$ cat src/rtl/cdb_pkg.sv
// rtl/cdb_pkg.sv - shared parameters, requester indices and broadcast message type for the CDB arbiter
package cdb_pkg;
    localparam int NREQ   = 3;
    localparam int TAG_W  = 3;
    localparam int DATA_W = 32;
    localparam int CNT_W  = 16;
    localparam int PTR_W  = 2;

    localparam int REQ_ADD = 0;
    localparam int REQ_LW  = 1;
    localparam int REQ_BNE = 2;

    typedef struct packed {
        logic              valid;
        logic [TAG_W-1:0]  tag;
        logic [DATA_W-1:0] data;
    } cdb_msg_t;
endpackage

$ cat src/rtl/cdb_arbiter_if.sv
// rtl/cdb_arbiter_if.sv - requester/broadcast bundle between execution units and the CDB arbiter
// master: drives req_valid/req_tag/req_data, cdb_stall, flush; sees req_ready, cdb_*, conflict_cnt
// slave : the arbiter side, directions reversed
interface cdb_arbiter_if #(
    parameter int CNT_W = cdb_pkg::CNT_W
);
    import cdb_pkg::*;

    logic [NREQ-1:0]        req_valid;
    logic [NREQ*TAG_W-1:0]  req_tag;
    logic [NREQ*DATA_W-1:0] req_data;
    logic [NREQ-1:0]        req_ready;
    logic                   cdb_stall;
    logic                   flush;
    logic                   cdb_valid;
    logic [TAG_W-1:0]       cdb_tag;
    logic [DATA_W-1:0]      cdb_data;
    logic [CNT_W-1:0]       conflict_cnt;

    modport master (
        output req_valid, req_tag, req_data, cdb_stall, flush,
        input  req_ready, cdb_valid, cdb_tag, cdb_data, conflict_cnt
    );

    modport slave (
        input  req_valid, req_tag, req_data, cdb_stall, flush,
        output req_ready, cdb_valid, cdb_tag, cdb_data, conflict_cnt
    );
endinterface

$ cat src/rtl/cdb_arbiter_rr_pick.sv
// rtl/cdb_arbiter_rr_pick.sv - combinational round-robin picker
// req : request vector, ptr : first index to scan
// gnt : one-hot winner (zero when no request), idx : encoded winner, any : a winner exists
module rr_pick
    import cdb_pkg::*;
(
    input  logic [NREQ-1:0]  req,
    input  logic [PTR_W-1:0] ptr,
    output logic [NREQ-1:0]  gnt,
    output logic [PTR_W-1:0] idx,
    output logic             any
);
    logic [PTR_W-1:0] pos;

    always_comb begin
        gnt = '0;
        idx = '0;
        any = 1'b0;
        pos = '0;
        // Scan ptr, ptr+1, ... modulo NREQ; the first set bit wins.
        for (int k = 0; k < NREQ; k++) begin
            pos = PTR_W'((int'(ptr) + k) % NREQ);
            if (!any && req[pos]) begin
                gnt[pos] = 1'b1;
                idx      = pos;
                any      = 1'b1;
            end
        end
    end
endmodule

$ cat src/rtl/cdb_arbiter.sv
// rtl/cdb_arbiter.sv - round-robin common data bus arbiter with registered broadcast
// clock, rst_n : clock and synchronous active-low reset
// bus (slave)  : unit requests in, one-hot req_ready out, stall/flush in,
//                registered cdb_valid/cdb_tag/cdb_data and saturating conflict_cnt out
module cdb_arbiter
    import cdb_pkg::*;
#(
    parameter int CNT_W = cdb_pkg::CNT_W
) (
    input  logic         clock,
    input  logic         rst_n,
    cdb_arbiter_if.slave bus
);
    logic [PTR_W-1:0] rr_ptr;
    cdb_msg_t         cdb_q;
    logic [CNT_W-1:0] cnt_q;

    logic             grant_en;
    logic [NREQ-1:0]  pick_req;
    logic [NREQ-1:0]  gnt;
    logic [PTR_W-1:0] win;
    logic             any;
    logic             conflict;
    logic [TAG_W-1:0] win_tag;
    logic [DATA_W-1:0] win_data;

    // Flush beats stall beats grant; reset also suppresses grants.
    assign grant_en = rst_n && !bus.flush && !bus.cdb_stall;
    assign pick_req = bus.req_valid & {NREQ{grant_en}};

    rr_pick u_pick (
        .req (pick_req),
        .ptr (rr_ptr),
        .gnt (gnt),
        .idx (win),
        .any (any)
    );

    assign win_tag  = bus.req_tag[int'(win)*TAG_W +: TAG_W];
    assign win_data = bus.req_data[int'(win)*DATA_W +: DATA_W];
    assign conflict = $countones(bus.req_valid) >= 2;

    always_ff @(posedge clock) begin
        if (!rst_n) begin
            cdb_q  <= '0;
            rr_ptr <= '0;
            cnt_q  <= '0;
        end else begin
            if (bus.flush) begin
                cdb_q.valid <= 1'b0;
            end else if (!bus.cdb_stall) begin
                if (any) begin
                    cdb_q.valid <= 1'b1;
                    cdb_q.tag   <= win_tag;
                    cdb_q.data  <= win_data;
                    rr_ptr      <= (win == PTR_W'(NREQ-1)) ? '0 : win + 1'b1;
                end else begin
                    // Tag and data keep their last value; only valid drops.
                    cdb_q.valid <= 1'b0;
                end
            end
            // Counts regardless of stall/flush, saturating at all-ones.
            if (conflict && cnt_q != {CNT_W{1'b1}}) begin
                cnt_q <= cnt_q + 1'b1;
            end
        end
    end

    assign bus.req_ready    = gnt;
    assign bus.cdb_valid    = cdb_q.valid;
    assign bus.cdb_tag      = cdb_q.tag;
    assign bus.cdb_data     = cdb_q.data;
    assign bus.conflict_cnt = cnt_q;
endmodule
$ cat src/flat_wrapper.sv
// flat-port wrapper written by rule: the top's interface ports become plain ports
module cdb_arbiter_flat import cdb_pkg::*;
#(
    parameter int CNT_W = cdb_pkg::CNT_W
)
  (clock, rst_n, bus_req_valid, bus_req_tag, bus_req_data, bus_cdb_stall, bus_flush, bus_req_ready, bus_cdb_valid, bus_cdb_tag, bus_cdb_data, bus_conflict_cnt);
  cdb_arbiter_if #(.CNT_W(CNT_W)) bus_i ();
  input  logic clock;
  input  logic rst_n;
  input wire logic [$bits(bus_i.req_valid)-1:0] bus_req_valid;
  input wire logic [$bits(bus_i.req_tag)-1:0] bus_req_tag;
  input wire logic [$bits(bus_i.req_data)-1:0] bus_req_data;
  input wire logic [$bits(bus_i.cdb_stall)-1:0] bus_cdb_stall;
  input wire logic [$bits(bus_i.flush)-1:0] bus_flush;
  output wire logic [$bits(bus_i.req_ready)-1:0] bus_req_ready;
  output wire logic [$bits(bus_i.cdb_valid)-1:0] bus_cdb_valid;
  output wire logic [$bits(bus_i.cdb_tag)-1:0] bus_cdb_tag;
  output wire logic [$bits(bus_i.cdb_data)-1:0] bus_cdb_data;
  output wire logic [$bits(bus_i.conflict_cnt)-1:0] bus_conflict_cnt;
  assign bus_i.req_valid = bus_req_valid;
  assign bus_i.req_tag = bus_req_tag;
  assign bus_i.req_data = bus_req_data;
  assign bus_i.cdb_stall = bus_cdb_stall;
  assign bus_i.flush = bus_flush;
  assign bus_req_ready = bus_i.req_ready;
  assign bus_cdb_valid = bus_i.cdb_valid;
  assign bus_cdb_tag = bus_i.cdb_tag;
  assign bus_cdb_data = bus_i.cdb_data;
  assign bus_conflict_cnt = bus_i.conflict_cnt;
  cdb_arbiter #(.CNT_W(CNT_W)) u_core (.clock(clock), .rst_n(rst_n), .bus(bus_i));
endmodule
$ cat config.mk
export PLATFORM = asap7
export DESIGN_NAME = cdb_arbiter_flat
export DESIGN_NICKNAME = d
export VERILOG_FILES = /design/src/rtl/cdb_pkg.sv /design/src/rtl/cdb_arbiter_if.sv /design/src/rtl/cdb_arbiter_rr_pick.sv /design/src/rtl/cdb_arbiter.sv /design/src/flat_wrapper.sv
export SDC_FILE = /design/constraint.sdc
export NUM_CORES = 1
export LEC_CHECK = 0
export ABC_AREA = 1
export BUFFER_PORTS_ARGS = -buffer_cell BUFx2_ASAP7_75t_R
export CORE_ASPECT_RATIO = 1.25
export CORE_MARGIN = 1.5
export CORE_UTILIZATION = 35
export CORNER = TC
export CTS_CLUSTER_SIZE = 20
export DETAILED_ROUTE_END_ITERATION = 10
export GPL_TIMING_DRIVEN = 1
export PLACE_DENSITY = 0.59
export SYNTH_ARGS = -nofsm -noshare
export SYNTH_HDL_FRONTEND = slang
export SYNTH_SLANG_ARGS = --single-unit
$ cat constraint.sdc
# times in ps, capacitances in fF
create_clock -name clock -period 440 [get_ports clock]
set_input_delay 22 -clock clock [delete_from_list [all_inputs] [get_ports clock]]
set_output_delay 22 -clock clock [all_outputs]
set_load 5 [all_outputs]
# --- Word level (Yosys, flattened, before mapping) ---
# Index checks and enable logic that the tools add are counted.
# Widths: inputs -> output; s select.
word_totals:
  ff_bits: 54
  word_cells: 69
classes:
  addsub: 6
  mul: 1
  n_div: 3
  order_cmp: 7
  eq_ne: 2
  n_shift: 2
  mux: 23
  bitwise: 6
  reduce_logical: 14
ops:
  columns: ["cell", "count"]
  rows:
  - ["$shiftx 96x8->32", 1]
  - ["$mod 32x3->32 const B", 2]
  - ["$add 32x1->32", 1]
  - ["$ge 32x3->1 const B", 1]
  - ["$mod 3x3->32 const B", 1]
  - ["$shiftx 9x32->3", 1]
  - ["$add 16x1->16 const B", 1]
  - ["$ne 16x16->1 const B", 1]
  - ["$mux 1", 10]
  - ["$lt 2x3->1 const B", 3]
  - ["$mux 3", 3]
  - ["$logic_and 1x1->1", 8]
  - ["$mux 2", 4]
  - ["$bmux 1 s2", 3]
  - ["$demux 1 s2", 3]
  - ["$ge 2x1->1 const B", 3]
  - ["$or 3x3->3", 2]
  - ["$logic_not 1->1", 4]
  - ["$mul 2x2->4 const B", 1]
  - ["$add 2x1->3 const B", 1]
  - ["$add 2x2->3 const B", 1]
  - ["$and 3x3->3", 1]
  - ["$not 1->1", 3]
  - ["$reduce_and 3->1", 1]
  - ["other kinds (4)", 4]

# --- Logic depth before layout (Yosys ltp) ---
# Gate-level depths: netlist of the first run.
depth:
  ltp_word: 15
  depth_mapped: 12
  ltp_nobuf: 10

# --- Cells and area by module ---
# A second synthesis of the first run with hierarchy kept.
hier_totals:
  cells_unflattened: 447
  hier_area_um2: 52.226
modules_own_cells:
  columns: ["mod", "instances", "cells_each", "area_per_inst_um2"]
  rows:
  - ["cdb_arbiter", 1, 409, 48.056]
  - ["rr_pick", 1, 38, 4.170]

# --- Worst setup path before layout of the first run ---
# No wires, ideal clock.
synth_timing:
  path_type: "flip-flop to output port"
  from: "register u_core.rr_ptr[0]"
  to: "output port bus_req_ready[0]"
  arrival_time_ps: 324.4
  required_time_ps: 418.0
  path_slack_ps: 93.6
  stages_incl_launch_ff: 11
  path_buffers: 0
  path_cell_list: "DFFHQNx1 -> INVx1 -> AND2x2 -> NAND3x1 -> AND3x1 -> NOR2x1 -> AOI21x1 -> NAND2x2 -> NOR2x1 -> NAND2x1 -> INVx1"
synth_via:
  elab_chain_cells: 10
  word_cells_on_any_way: 37
synth_lines:
  columns: ["item", "line_no", "rtl"]
  rows:
  - ["start: declaration", "cdb_arbiter.sv:14", "logic [PTR_W-1:0] rr_ptr;"]
  - ["start signal: assignment", "cdb_arbiter.sv:56", "rr_ptr <= (win == PTR_W'(NREQ-1)) ? '0 : win + 1'b1;"]
  - ["$add 2x1->3 or $mod 3x3->32 (tied branches)", "cdb_arbiter_rr_pick.sv:22", "pos = PTR_W'((int'(ptr) + k) % NREQ);"]
  - ["$mod 32x3->32, or another cell as far along", "cdb_arbiter_rr_pick.sv:22", null]
  - ["$lt 2x3->1 (implied by the code), or another cell as far along", "cdb_arbiter_rr_pick.sv:24", "gnt[pos] = 1'b1;"]
  - ["$logic_and 1x1->1 (implied by the code), or another cell as far along", "cdb_arbiter_rr_pick.sv:24", null]
  - ["$mux 1 (implied by the code), or another cell as far along", "cdb_arbiter_rr_pick.sv:24", null]
  - ["$demux 1 s2, or another cell as far along", "cdb_arbiter_rr_pick.sv:24", null]
  - ["$or 3x3->3 (no line) or $mux 1 (tied branches)", null, null]
  - ["$mux 3 or $logic_not 1->1 (tied branches)", "cdb_arbiter_rr_pick.sv:23", "if (!any && req[pos]) begin"]
  - ["$or 3x3->3 (no line) or $logic_and 1x1->1 (tied branches)", null, null]
  - ["$mux 3 *", "cdb_arbiter_rr_pick.sv:23", null]
  - ["end: declaration", "flat_wrapper.sv:15", "output wire logic [$bits(bus_i.req_ready)-1:0] bus_req_ready;"]
# Mark *: on every way between the ends. The rest lies on a longest branch, timed or not. The select of a mux whose other input is x is not followed.

# --- Final worst setup path of the first run ---
# Same ends and word-level chain as after synthesis.

==> qor.csv, run 1 <==
stage;metric;value;unit
pwr;total internal power;0.299;mW
timing;setup TNS;0;ps
clocking;total CTS buffers;5;
worst_setup_path;Crit path required time;418;ps
worst_setup_path;worst-path cell chain;INVx1 -> AND2x2 -> NAND3x2 -> NAND3x1 -> NOR2x1 -> AOI211x1 -> BUFx3 -> NAND2x1 -> INVx1 -> BUFx2;
pwr;sw power;0.184;mW
timing;Max Slew Vio Count;0;
synthesis;Synth warnings;1;
worst_setup_path;reg2reg end;u_core.bus.cdb_data[14]$_SDFFE_PN0P_;
worst_setup_path;crit path DAT;401;ps
worst_setup_path;crit path kind;flip-flop to primary output;
timing;period utilization;96.2;%
routing;vias per inst;6.00;
floorplanning;Initial Util;36.0;%
pwr;Gate power share;45.1;%
timing;final hold viol count;0;
global_routing;GR Overflow Total;0;
place;post-DP HPWL;1280;microns
clocking;root buffer cell;BUFx4;
finish;highest-count cells in the layout ignoring fill and taps;BUFx2 (271), INVx1 (139), AOI21x1 (121);
timing;Slew HR;48.4;%
routing;first-pass detailed-route iteration total;4;
clocking;total clock sinks;54;
timing;Finish-stage setup viols;0;
finish;NumNets Final;928;
timing;Layout Skew;4.26;ps
place;Placer Congestion;0.541;
worst_setup_path;Largest stage delay, worst path;61;ps
finish;area of the multi-input gates;37.7;sq um
finish;# diodes;0;
timing;RSZ-0062 raised after global routing;no;
global_routing;vias in the first global route;5745;
pwr;peak supply drop;1590;uV
floorplanning;# rows;54;
synthesis;synthesized area per cell;0.113;sq um
timing;fin crit period;423;ps
timing;worst-margin pin slew;165;ps
synthesis;Mapped Cells;556;
synthesis;post-synthesis register bit count;54;
routing;via count;5554;
worst_setup_path;Slowest-stage cell, CP;DFFHQNx1;
synthesis;area of the mapped netlist;62.7;sq um
finish;fraction of layout cells with a size suffix above 1;39.0;%
global_routing;first-pass GRT wire length;2670;microns
place;# port buffers;166;
clocking;Resized cells post-CTS;0;
pwr;Total Power;0.483;mW
worst_setup_path;reg2reg start;u_core.rr_ptr[0]$_SDFFE_PN0P_;
finish;register area;15.7;sq um
routing;WL final;1690;microns
synthesis;count of different cell masters after synthesis;28;
timing;highest clock rate;2.36;GHz
pwr;LEAKAGE;72.8;nW
global_routing;pin count of the biggest net entering global routing;44;
worst_setup_path;critical path's most frequent cell;INVx1;
routing;antenna viol nets, final;0;
worst_setup_path;worst-path fanout max;12;
clocking;Skew-Pair Late Insertion Delay;60;ps
pwr;cell area power density;5650;nW/um^2
clocking;H-tree Lvls;2;
clocking;Max clock buf depth;2;
finish;Area Growth Syn to Fin;36.1;%
synthesis;Post-Synthesis Net Count;668;
floorplanning;Die H;18.0;microns
floorplanning;total core area;174;sq um
pwr;Clk network pwr share;17.6;%
synthesis;sequential-to-total area share from yosys stat;25.1;%
floorplanning;# IOs;167;
routing;DRC;0;
worst_setup_path;worst reg2reg setup slack;48;ps
clocking;CTS tree;done;
finish;commonest non-fill, non-tap cell in the layout;BUFx2;
floorplanning;die area;269;sq um
routing;Avg WL per Cell;1.83;microns
job;Max Cap Viol;0;
worst_setup_path;CP Capture Type;primary output;
global_routing;Total GRT Usage;7.57;%
hold_path;Worst Hold Class;input pin to flip-flop;
finish;Fill cells;955;
pwr;sequential share of power;37.3;%
worst_setup_path;Worst R2R Path Depth;11;
pwr;Switching Share;38.1;%
worst_setup_path;crit path launch;u_core.rr_ptr[0]$_SDFFE_PN0P_;
floorplanning;Die Width;15.0;microns
routing;initial DRC count;94;
clocking;clock slew at reported path FFs;31;ps
outcome;status;complete, no violations;
worst_setup_path;CP Launch Type;flip-flop;
worst_setup_path;Worst Setup EP;bus_req_ready[0];
## worst max-delay path, delay by kind of cell, from the launching register on
kind	cells	cell delay [ps]
AND/OR/NAND/NOR	5	142
buffers and inverters	4	105
flip-flops	1	61
AO/OA/AOI/OAI	1	29
## per-layer routing
metal / vias up / wire, microns / global-route usage, %
M7: - / 0 / 0
M6: 0 / 0 / 0
M5: 0 / 139 / 3.60
M4: 118 / 102 / 1.80
M3: 290 / 855 / 16.9
M2: 2865 / 594 / 14.3
M1: 2281 / - / -
## kinds of logic (layout without fill, tap and decap cells)
logic type | Yosys count | after routing | synth area share (%)
compound gates | 207 | 207 | 37.1
xor+xnor | 5 | 5 | 1.28
fa+ha+maj | 1 | 1 | 0.209
buf+inv | 178 | 439 | 14.7
flops | 54 | 54 | 25.1
simple gates | 111 | 111 | 21.6
## layout make-up
cell class | instances | share of cell area (%)
inverter | 142 | 7.36
clock buffer | 8 | 1.06
tap | 108 | 3.69
multi-input combinational | 324 | 44.2
sequential | 54 | 18.4
timing repair buffer | 289 | 25.3
## metrics by stage
| stage | util [%] | cell area, sq um | setup WS [ps] | instances | hold slack, ps |
|---|---|---|---|---|---|
| finish | 49.1 | 85.4 | 16.6 | 925 | 1.66 |
| global route | 49.1 | 85.4 | 0.386 | 925 | 0.368 |
| CTS | 48.7 | 84.8 | 12.9 | 918 | 0.113 |
| detailed placement | 43.9 | 76.4 | 51.2 | 807 | 49.9 |
| global placement | 43.9 | 76.4 | 53.2 | 807 | 49.4 |
| floorplan | - | 62.7 | 93.6 | 556 | 31.1 |
## flip-flops by register name, indices dropped and copies added, names as in the netlist
register                 flops
u_core.bus.cdb_data         32
u_core.rr_ptr                2
u_core.bus.cdb_valid         1
u_core.bus.cdb_tag           3
u_core.bus.conflict_cnt     16
## power groups by stage
stage | Sequential [mW] | Combinational, mW | Clock [mW]
4_1_cts | 0.180 | 0.217 | 0.0860
3_5_place_dp | 0.186 | 0.194 | 0
6_report | 0.180 | 0.218 | 0.0850
2_1_floorplan | 0.185 | 0.146 | 0
3_3_place_gp | 0.186 | 0.192 | 0
5_1_grt | 0.181 | 0.228 | 0.0904
## Yosys cell counts
master    instances  area (sq um)
AND2x2            8         0.700
AND3x1            5         0.437
AND5x1            3         0.350
AO21x1           37          3.24
AOI211x1          2         0.350
AOI21x1         121          14.1
AOI221x1          1         0.204
BUFx2            19          1.39
BUFx3            14          1.22
BUFx4f            2         0.233
BUFx5             1         0.117
DFFHQNx1         54          15.7
INVx1           139          6.08
INVx2             1        0.0583
INVx3             2         0.146
MAJx2             1         0.131
NAND2x1          25          2.19
NAND2x2           2         0.292
NAND3x1           8          1.28
NAND3x2           1         0.292
NOR2x1           21          1.84
NOR3x1           36          5.77
NOR3x2            1         0.292
OA21x2            1         0.102
OAI21x1          45          5.25
OR4x1             1         0.102
XNOR2x2           1         0.160
XOR2x2            4         0.642
## worst min-delay path by stage
| stage | start | to | slack (ps) | depth (start not counted) |
|---|---|---|---|---|
| final | bus_req_data[83] | u_core.bus.cdb_data[19]$_SDFFE_PN0P_ | 2 | 4 |
| after detailed placement | bus_req_data[75] | u_core.bus.cdb_data[11]$_SDFFE_PN0P_ | 50 | 3 |
| after global routing | bus_req_data[83] | u_core.bus.cdb_data[19]$_SDFFE_PN0P_ | 0.4 | 4 |
| after CTS | bus_req_data[83] | u_core.bus.cdb_data[19]$_SDFFE_PN0P_ | 0.1 | 4 |
| after floorplan | bus_req_data[69] | u_core.bus.cdb_data[5]$_SDFFE_PN0P_ | 31 | 2 |
| after global placement | bus_req_data[74] | u_core.bus.cdb_data[10]$_SDFFE_PN0P_ | 49 | 3 |
## timing repair
item	4_1_cts	5_1_grt
setup buffers	0	6
hold buffers	103	1
setup endpoints to repair	0	1
endpoints found under the hold margin	36	1
Note: power is estimated with default switching activity, not from simulation.
==> run 2: changes to the inputs <==
Settings changed: CORE_UTILIZATION 35 to 45, PLACE_DENSITY 0.59 to 0.73.
==> qor.csv, run 2 (synthesized netlist as in run 1, its figures left out) <==
stage;metric;value;unit;change
clocking;Skew-Pair Late Insertion Delay;61;ps;was 60 ps
routing;vias per inst;6.16;;was 6.00
clocking;H-tree Lvls;2;;unchanged
timing;Max Slew Vio Count;0;;unchanged
timing;fin crit period;424;ps;was 423 ps
routing;via count;5604;;was 5,554
worst_setup_path;crit path kind;flip-flop to primary output;;unchanged
timing;Finish-stage setup viols;0;;unchanged
clocking;Max clock buf depth;2;;unchanged
worst_setup_path;Crit path required time;418;ps;about the same
routing;M2 wire length;538;microns;was 594 microns
worst_setup_path;crit path DAT;402;ps;was 401 ps
clocking;root buffer cell;BUFx4;;unchanged
timing;worst-margin pin slew;158;ps;was 165 ps
routing;antenna viol nets, final;0;;unchanged
finish;Fill cells;710;;was 955
floorplanning;Die Width;13.6;microns;was 15.0 microns
place;# port buffers;166;;unchanged
timing;final hold viol count;0;;unchanged
floorplanning;# rows;48;;was 54
floorplanning;total core area;136;sq um;was 174 sq um
routing;first-pass detailed-route iteration total;4;;unchanged
finish;max reg flops;32;;unchanged
worst_setup_path;crit path launch;u_core.rr_ptr[1]$_SDFFE_PN0P_;;was u_core.rr_ptr[0]$_SDFFE_PN0P_
routing;WL final;1650;microns;was 1690 microns
routing;Avg WL per Cell;1.82;microns;was 1.83 microns
finish;highest-count cells in the layout ignoring fill and taps;BUFx2 (272), INVx1 (139), AOI21x1 (121);;was BUFx2 (271), INVx1 (139), AOI21x1 (121)
finish;NumNets Final;925;;was 928
global_routing;pin count of the biggest net entering global routing;44;;unchanged
routing;initial DRC count;104;;was 94
routing;M4 WL;129;microns;was 102 microns
finish;register area;15.7;sq um;unchanged
timing;highest clock rate;2.36;GHz;about the same
floorplanning;# IOs;167;;unchanged
timing;Layout Skew;4.60;ps;was 4.26 ps
job;Max Cap Viol;0;;unchanged
timing;setup TNS;0;ps;unchanged
finish;fraction of layout cells with a size suffix above 1;38.8;%;was 39.0%
global_routing;vias in the first global route;5863;;was 5,745
routing;DRC;0;;unchanged
clocking;total clock sinks;54;;unchanged
hold_path;min-delay src;bus_req_data[82];;was bus_req_data[83]
floorplanning;Initial Util;46.0;%;was 36.0%
place;DP Worst Slack;64.3;ps;was 51.2 ps
finish;# diodes;0;;unchanged
floorplanning;die area;220;sq um;was 269 sq um
timing;setup ws final;15.7;ps;was 16.6 ps
clocking;Post-CTS Setup Inserts;0;;unchanged
pwr;LEAKAGE;72.1;nW;was 72.8 nW
global_routing;first-pass GRT wire length;2680;microns;was 2670 microns
place;Placer Congestion;0.555;;was 0.541
worst_setup_path;reg2reg start;u_core.rr_ptr[0]$_SDFFE_PN0P_;;unchanged
worst_setup_path;CP Capture Type;primary output;;unchanged
finish;Area Growth Syn to Fin;35.0;%;was 36.1%
timing;RSZ-0062 raised after global routing;no;;unchanged
clocking;CTS tree;done;;unchanged
routing;DR WL M3;865;microns;was 855 microns
global_routing;Total GRT Usage;9.29;%;was 7.57%
pwr;cell area power density;5570;nW/um^2;was 5650 nW/um^2
clocking;clock slew at reported path FFs;32;ps;was 31 ps
clocking;total CTS buffers;5;;unchanged
finish;commonest non-fill, non-tap cell in the layout;BUFx2;;unchanged
global_routing;GR Overflow Total;0;;unchanged
worst_setup_path;worst-path fanout max;12;;unchanged
place;post-DP HPWL;1250;microns;was 1280 microns
pwr;peak supply drop;2120;uV;was 1590 uV
hold_path;Worst Hold Class;input pin to flip-flop;;unchanged
outcome;status;complete, no violations;;unchanged
timing;period utilization;96.4;%;was 96.2%
finish;area of the multi-input gates;37.7;sq um;unchanged
floorplanning;Die H;16.2;microns;was 18.0 microns
timing;Slew HR;50.5;%;was 48.4%
worst_setup_path;CP Launch Type;flip-flop;;unchanged
## run 2: area by class of cell
| class | instances | share of cell area [%] |
|---|---|---|
| Sequential cell | 54 | 18.6 |
| Multi-Input combinational cell | 324 | 44.6 |
| Clock buffer | 7 | 0.775 |
| Clock inverter | 1 | 0.0861 |
| Inverter | 142 | 7.42 |
| Tap cell | 96 | 3.31 |
| Timing Repair Buffer | 286 | 25.3 |
## run 2: through the flow
| stage | instance area, sq um | hold slack [ps] | total power [mW] | std cells | util, % |
|---|---|---|---|---|---|
| after floorplan | 62.7 | 31.1 | 0.331 | 556 | - |
| after global placement | 76.2 | 49.6 | 0.378 | 797 | 55.8 |
| after detailed placement | 76.2 | 50.0 | 0.380 | 797 | 55.8 |
| after CTS | 84.5 | 0.106 | 0.473 | 909 | 61.9 |
| after global routing | 84.7 | 1.49 | 0.488 | 910 | 62.1 |
| final | 84.7 | 1.43 | 0.472 | 910 | 62.1 |
## run 2: what timing repair did
action | in CTS | in global routing
hold buffers | 104 | 0
hold endpoints to repair | 36 | 0
endpoints found under the setup margin | 0 | 1
resized for setup | 0 | 2
## run 2: final timing paths
path	end	slack, ps	depth (start not counted)
max	bus_req_ready[0]	16	9
min	u_core.bus.cdb_data[18]$_SDFFE_PN0P_	1	4
max reg2reg	u_core.bus.cdb_data[6]$_SDFFE_PN0P_	44	12
min reg2reg	u_core.bus.conflict_cnt[3]$_SDFFE_PN0P_	53	1
## run 2: power breakdown
| group | switching (mW) | total [mW] | internal (mW) | leakage (nW) |
|---|---|---|---|---|
| clock network | 0.0482 | 0.0745 | 0.0262 | 0.810 |
| logic | 0.127 | 0.217 | 0.0903 | 59.3 |
| registers | 0.00952 | 0.180 | 0.171 | 12.0 |
## run 2: layer usage
metal,GRT usage [%],part of all wire (%)
M5,3.83,7.1
M6,0,0
M2,17.1,33
M7,0,0
M3,20.9,52
M4,2.81,7.8
## run 2: worst max-delay path, stage by stage (launching register included)
cell and delay, ps:
DFFHQNx1 71, XNOR2x2 50, NAND3x1 30, NAND3x1 19, NOR2x1 25, AOI211x1 37
BUFx10 43, NAND2x1 21, INVx1 12, BUFx2 28
